==> src/rtl/fallback_bridge_mc.sv <==
// fallback_bridge_mc: per-lane fallback event FIFOs drained round-robin into one registered host IRQ channel
// Ports:
//   clk, rst       clock, synchronous active-high reset
//   fail_valid     per-lane event strobe (NUM_CH)
//   fail_func_id   per-lane function id, lane i at [i*16 +: 16]
//   fail_token     per-lane token, lane i at [i*64 +: 64]
//   host_ready     host accepts the presented irq word
//   irq_valid      irq word present (registered)
//   irq_data       {token_hash[47:0], func_id[15:0]}
//   irq_ch         source lane of irq_data
//   cnt_overflows  per-lane saturating overflow counters, lane i at [i*32 +: 32]
//   fifo_level     per-lane occupancy, lane i at [i*LW +: LW]
//   irq_ts         enqueue cycle stamp aligned with irq_data (only with HDU_FB_TIMESTAMP_EN)
// Optional feature macro: HDU_FB_TIMESTAMP_EN
module fallback_bridge_mc #(
  parameter int NUM_CH = 4,
  parameter int FIFO_DEPTH = 8,
  parameter int FUNC_ID_WIDTH = 16,
  parameter int TOKEN_WIDTH = 64,
  parameter int DROP_OLDEST = 0,
  localparam int CW = (NUM_CH > 1) ? $clog2(NUM_CH) : 1,
  localparam int LW = $clog2(FIFO_DEPTH) + 1
) (
  input  logic                            clk,
  input  logic                            rst,
  input  logic [NUM_CH-1:0]               fail_valid,
  input  logic [NUM_CH*FUNC_ID_WIDTH-1:0] fail_func_id,
  input  logic [NUM_CH*TOKEN_WIDTH-1:0]   fail_token,
  input  logic                            host_ready,
  output logic                            irq_valid,
  output logic [63:0]                     irq_data,
  output logic [CW-1:0]                   irq_ch,
  output logic [NUM_CH*32-1:0]            cnt_overflows,
  output logic [NUM_CH*LW-1:0]            fifo_level
`ifdef HDU_FB_TIMESTAMP_EN
  ,
  output logic [31:0]                     irq_ts
`endif
);
  localparam int PW = $clog2(FIFO_DEPTH);
`ifdef HDU_FB_TIMESTAMP_EN
  localparam int EW = 96;
`else
  localparam int EW = 64;
`endif
  logic [EW-1:0] mem [NUM_CH][FIFO_DEPTH];
  logic [PW-1:0] rd_ptr [NUM_CH];
  logic [PW-1:0] wr_ptr [NUM_CH];
  logic [LW-1:0] cnt [NUM_CH];
  logic [31:0] ovf_cnt [NUM_CH];
  logic [63:0] word [NUM_CH];
  logic [EW-1:0] wdata [NUM_CH];
  logic [EW-1:0] head;
  logic [NUM_CH-1:0] full, evict, elig, pop, push, ovf;
  logic [CW-1:0] last, gnt, idx;
  logic load, found;
`ifdef HDU_FB_TIMESTAMP_EN
  logic [31:0] ts;
`endif
  always_comb begin
    load = !irq_valid || host_ready;
    found = 1'b0;
    gnt = '0;
    idx = '0;
    for (int i = 0; i < NUM_CH; i++) begin
      word[i] = {fail_token[i*TOKEN_WIDTH+16 +: 48] ^ {32'b0, fail_token[i*TOKEN_WIDTH +: 16]},
                 fail_func_id[i*FUNC_ID_WIDTH +: 16]};
`ifdef HDU_FB_TIMESTAMP_EN
      wdata[i] = {ts, word[i]};
`else
      wdata[i] = word[i];
`endif
      full[i] = cnt[i] == LW'(FIFO_DEPTH);
      // an evicting lane rewrites its own head this cycle, so it sits out arbitration
      evict[i] = (DROP_OLDEST != 0) && fail_valid[i] && full[i];
      elig[i] = (cnt[i] != '0) && !evict[i];
    end
    for (int k = 0; k < NUM_CH; k++) begin
      idx = CW'((int'(last) + 1 + k) % NUM_CH);
      if (!found && elig[idx]) begin
        found = 1'b1;
        gnt = idx;
      end
    end
    for (int i = 0; i < NUM_CH; i++) begin
      pop[i] = load && found && (gnt == CW'(i));
      // a full lane that is popped in the same cycle accepts the push as a normal write
      push[i] = fail_valid[i] && (!full[i] || pop[i] || evict[i]);
      ovf[i] = fail_valid[i] && full[i] && !pop[i];
    end
    head = mem[gnt][rd_ptr[gnt]];
    fifo_level = '0;
    cnt_overflows = '0;
    for (int i = 0; i < NUM_CH; i++) begin
      fifo_level[i*LW +: LW] = cnt[i];
      cnt_overflows[i*32 +: 32] = ovf_cnt[i];
    end
  end
  always_ff @(posedge clk) begin
    if (rst) begin
      irq_valid <= 1'b0;
      irq_data <= '0;
      irq_ch <= '0;
      last <= '0;
      for (int i = 0; i < NUM_CH; i++) begin
        rd_ptr[i] <= '0;
        wr_ptr[i] <= '0;
        cnt[i] <= '0;
        ovf_cnt[i] <= '0;
      end
    end else begin
      if (load) begin
        irq_valid <= found;
        if (found) begin
          irq_data <= head[63:0];
          irq_ch <= gnt;
          last <= gnt;
        end
      end
      for (int i = 0; i < NUM_CH; i++) begin
        if (push[i]) begin
          mem[i][wr_ptr[i]] <= wdata[i];
          wr_ptr[i] <= wr_ptr[i] + 1'b1;
        end
        if (pop[i] || evict[i]) rd_ptr[i] <= rd_ptr[i] + 1'b1;
        cnt[i] <= cnt[i] + LW'(push[i]) - LW'(pop[i] || evict[i]);
        if (ovf[i] && ovf_cnt[i] != '1) ovf_cnt[i] <= ovf_cnt[i] + 32'd1;
      end
    end
  end
`ifdef HDU_FB_TIMESTAMP_EN
  always_ff @(posedge clk) begin
    if (rst) begin
      ts <= '0;
      irq_ts <= '0;
    end else begin
      ts <= ts + 32'd1;
      if (load && found) irq_ts <= head[95:64];
    end
  end
`endif
`ifndef SYNTHESIS
  for (genvar k = 0; k < NUM_CH; k++) begin : g_lvl
    a_level: assert property (@(posedge clk) disable iff (rst) cnt[k] <= LW'(FIFO_DEPTH));
  end
  a_stall: assert property (@(posedge clk) disable iff (rst)
    irq_valid && !host_ready |=> irq_valid && $stable(irq_data) && $stable(irq_ch));
`endif
endmodule

==> config.mk <==
export PLATFORM = ihp-sg13g2
export DESIGN_NAME = fallback_bridge_mc
export DESIGN_NICKNAME = d
export VERILOG_FILES = /design/src/rtl/fallback_bridge_mc.sv
export SDC_FILE = /design/constraint.sdc
export NUM_CORES = 2
export LEC_CHECK = 0
export BUFFER_PORTS_ARGS = -buffer_cell sg13g2_buf_2
export CAP_MARGIN = 20
export CORE_MARGIN = 24
export CORE_UTILIZATION = 50
export DETAILED_ROUTE_END_ITERATION = 16
export PLACE_DENSITY = 0.69
export SYNTH_ARGS = -nofsm -noshare
export SYNTH_HDL_FRONTEND = slang
export SYNTH_SLANG_ARGS = --single-unit
==> constraint.sdc <==
create_clock -name clk -period 5.4 [get_ports clk]
set_clock_uncertainty 0.05 [all_clocks]
set_input_delay 1.08 -clock clk [delete_from_list [all_inputs] [get_ports clk]]
set_output_delay 1.08 -clock clk [all_outputs]
set_load 0.01 [all_outputs]
-- Word-level counts from Yosys, hierarchy flattened
Memories as Yosys holds them, arrays and structs flattened.
Index checks and enable logic that the tools add are counted.
- memories: 5
- bits of input ports: 327
- register bits after elaboration: 67
- output and inout port bits: 211
- bits in writable memories: 2216
- word-level logic and storage cells: 218
- bitwise operators: 25
- reduce and logical (&&, ||, !) cells: 51
- multiplexer cells: 86
- add/sub/neg operators: 24
- equal/unequal tests: 11
- order comparisons: 13
- memory list (name ; words ; bits a word ; read ports ; clocked after Yosys merged registers in ; wr ports ; RTL line ; text):
    mem ; 4 ; 512 ; 1 ; 0 ; 4 ; 46 ; logic [EW-1:0] mem [NUM_CH][FIFO_DEPTH];
    ovf_cnt ; 4 ; 32 ; 4 ; 0 ; 4 ; 50 ; logic [31:0] ovf_cnt [NUM_CH];
    cnt ; 4 ; 4 ; 4 ; 0 ; 4 ; 49 ; logic [LW-1:0] cnt [NUM_CH];
    rd_ptr ; 4 ; 3 ; 5 ; 0 ; 4 ; 47 ; logic [PW-1:0] rd_ptr [NUM_CH];
    wr_ptr ; 4 ; 3 ; 4 ; 0 ; 4 ; 48 ; logic [PW-1:0] wr_ptr [NUM_CH];
- operators by type and width (cell ; count):
    $mux W512 ; 4
    $demux W64 S3 ; 4
    $mux W64 ; 6
    $bmux W64 S3 ; 1
    $xor A48 B16 Y48 ; 4
    $add A32 B1 Y32 const B ; 4
    $mux W32 ; 4
    $ne A32 B32 Y1 const B ; 4
    $mux W1 ; 47
    $logic_and A1 B1 Y1 ; 28
    $add A3 B1 Y3 const B ; 8
    $mux W3 ; 8
    $ge A4 B4 Y1 const B ; 5
    $not A3 Y4 ; 5
    $add A4 B1 Y4 ; 4
    $eq A4 B4 Y1 const B ; 4
    $lt A4 B1 Y1 const B ; 4
    $mux W4 ; 4
    $or A1 B1 Y1 ; 16
    $reduce_bool A4 Y1 ; 4
    $sub A4 B1 Y4 ; 4
    $logic_not A1 Y1 ; 12
    $lt A2 B3 Y1 const B ; 4
    $bmux W1 S2 ; 4
    other kinds (8) ; 18

-- Logic depth before layout (Yosys ltp)
An unclocked memory read counts as a cell.
- depth after elaboration: 23
- mapped depth: 17
- depth with buffers taken out: 8

-- Least setup slack after synthesis
OpenSTA, ideal clock, no wires.
- path kind: input to register
- start: input host_ready
- end: memory mem[2][100] in the netlist's numbering
- path buffers: 7
- arrival: 2426 ps
- stages: 13
- library setup time: 122 ps
- required time: 5228 ps
- path slack: 2801 ps
- cells stage by stage: nand2b_1 and2_1 buf_2 buf_8 and4_1 buf_4 o21ai_1 buf_2 buf_8 nor4_2 buf_8 buf_8 mux2_1
- RTL lines (element ; RTL line ; text):
    start: declaration ; 29 ; input logic host_ready,
    end: declaration ; 46 ;

==> impl_results.md <==
* FP Rows at 167
* CTS clk-pin slew, worst paths at 0.03 ns
* Count leader, synth: dfrbpq_1
* Clock Power Share at 0.231
* Worst path bufs/invs at 11
* Die area at 470000 um^2
* Most used DFF post-synth: dfrbpq_1
* Gpl congestion at 0.522
* P&R area growth vs syn at 16.6%
* Vias in the first global route at 79085
* Top cell by count, worst path: buf_1
* RSZ-0062 raised after global routing: no
* Initial Util at 0.505
* Synth cell types at 39
* Worst VDD drop at 0.00764 V
* Num CTS Buffers at 367
* Worst setup EP type: flop
* Root Buffer: buf_16
* Family with the most delay on the worst path: buffers and inverters
* Max incr delay on CP at 0.28 ns
* TritonCTS clock tree: built
* Clk sink count at 2283
* Die Span Y at 685 um
* Max cap viols at 0
* Worst hold slack at 0.230 ns
* Clock latency on the worst-skew pair at 0.46 ns
* Dominant cells by area after synthesis: dfrbpq_1 (55%), mux2_1 (15%), a21oi_1 (6.6%), mux4_1 (6.1%), and2_1 (4.7%)
* Post-DP Area at 219000 um^2
* Routed len/inst at 38.2 um
* Nature of the critical path startpoint: flop
* Status: complete, but fails checks
* Remaining DRCs at 0
* P_sw at 18.9 mW
* Seq/Total Area, Yosys at 0.551
* Top cell types by occurrence after synthesis: dfrbpq_1 (2283), mux2_1 (1675), a21oi_1 (1479)
* Switching Fraction at 0.269
* Slew HR at 0.473
* WL final at 469000 um
* Via count at 75596
* Pint at 51.3 mW
* Comb power frac at 0.332
* Fin area at 237000 um^2
* Nets at 12579
* Fin Setup TNS at 0 ns
* Yosys top cell area share at 0.551
* Cell Pwr Density at 296 nW/um^2
* I/O Buffers at 537
* Worst-Margin Slew at 1.32 ns
* Total setup buffers inserted after CTS at 0
* Initial antenna violation count at 21
* Avg Cell Area, Syn at 22.1 um^2
* Clock buffer depth at 4
* Crit-path max FO at 8
* Setup CP Type: flop to flop
* Aggregate global routing overflow at 0
* Area leader, netlist: dfrbpq_1
* Largest net degree at the start of global routing at 17
* Final hold viol count at 0
* Post-synthesis cell area at 203000 um^2
* Routed Antenna Nets at 0
* Worst min path class: flop to flop
* Period Utilization, post-route at 0.768
* Fin util at 0.589
* Hpwl dp at 363000 um
* Core Area at 402000 um^2
* Final Setup Violations at 0
* Post-CTS sizing at 0
* First drt pass iteration count at 5
* Vias per inst at 6.15
* Register bit total from synthesis at 2283
* Max-slew violations at 0
* Tot GR Track Use at 0.124
* Post-CTS Hold Buffers at 0
* Ratio of cells with drive above 1 in the final layout at 0.0868
* Worst path cell trace: buf_1, or4_1, a22oi_1, nor2b_2, buf_1, buf_1, buf_1, buf_1, buf_1, buf_1, buf_1, buf_1, buf_1, buf_1, a21oi_1, mux4_1, mux4_1, a21oi_1
* Leak at 11900 nW
* Die Wd at 685 um
* Cells after synthesis at 9195
* FMAX at 241 MHz
* Violated checks: fanout limit
* Critical Path AT at 4.44 ns
* Tmin final at 4.15 ns
* Initial drt markers at 4194
* Crit path max-delay cell type: buf_1
* Tot Pwr at 70.2 mW
* Max-fanout violation count at 2
* Well Taps at 0
* YS warnings at 1
* CTS H-tree lvls at 6
* Global-route wire length before repair at 669000 um
* Sequential power share at 0.437
* CP Data Required Time at 5.69 ns
* IO Count at 538
metal layers:
layer   vias to the layer above  track usage  wire length (um)
Metal5                        -            0               154
Metal4                       26      0.00354             13400
Metal3                     1559        0.205            213000
Metal2                    35995        0.295            242000
Metal1                    38016            -                 -
cell usage in the layout (no fill, tap or decap), drive strengths merged, types with 11 or more instances in the layout:
cell type and instances:
a21oi 1480, nor4 41, nand4 43, nand2b 11, xor2 68, tiehi 2283, and2 1042, buf 1895
xnor2 97, mux2 1675, nor2 509, nor3 62, nand2 98, dfrbpq 2283, inv 62, nand3 58
o21ai 159, and4 31, mux4 327
cell type report:
cell class	instances	area (um^2)
sequential	2283	112000
multi-input combinational	5764	77700
inverter	59	321
fill	19753	165000
clock inverter	3	20.0
antenna	5	27.2
clock buffer	401	18200
tie	2283	16600
timing repair buffer	1494	12100
power groups by stage:
| stage | registers [mW] | logic [mW] | clock network (mW) |
|---|---|---|---|
| 3_3_place_gp | 30.7 | 22.7 | 0 |
| 6_report | 30.7 | 23.3 | 16.2 |
| 3_5_place_dp | 30.8 | 23.0 | 0 |
| 2_1_floorplan | 30.1 | 18.0 | 0 |
| 4_1_cts | 30.7 | 23.2 | 16.2 |
| 5_1_grt | 31.0 | 25.0 | 16.8 |
registers in the layout, indices dropped and copies added, names as in the netlist:
signal	flops
rd_ptr	12
irq_data	64
irq_valid	1
wr_ptr	12
cnt	16
mem	2048
ovf_cnt	128
last	2
stage by stage:
stage / cells / setup slack, ns
CTS: 12287 / 1.15
finish: 12292 / 1.25
detailed placement: 11883 / 0.998
global route: 12290 / 0.951
global placement: 11883 / 1.04
floorplan: 11477 / 2.80
final timing paths:
path,start,slack (ns),end,cells after the start
max,cnt[0][4],1.25,irq_data[55],18
min,mem[0][479],0.23,mem[0][479],2
max reg2reg,cnt[0][4],1.25,irq_data[55],18
min reg2reg,mem[0][479],0.23,mem[0][479],2
logic make-up (layout without fill, tap and decap cells):
group / count (synthesis) / count (layout) / share of synthesized area
other cells: 1 / 2288 / 0.0000357
mux: 2002 / 2002 / 0.211
buf+inv: 1147 / 1957 / 0.0666
flops: 2283 / 2283 / 0.551
compound gates: 1660 / 1660 / 0.0745
simple gates: 1937 / 1937 / 0.0853
xor+xnor: 165 / 165 / 0.0118
worst reg2reg max path: stages (launching register included):
cell	delay [ns]
dfrbpq_1	0.20
buf_1	0.14
or4_1	0.27
a22oi_1	0.16
nor2b_2	0.24
buf_1	0.21
buf_1	0.25
buf_1	0.20
buf_1	0.24
buf_1	0.28
buf_1	0.26
buf_1	0.24
buf_1	0.19
buf_1	0.19
buf_1	0.22
a21oi_1	0.15
mux4_1	0.21
mux4_1	0.24
a21oi_1	0.09
Power figures use the tool's default switching activity.
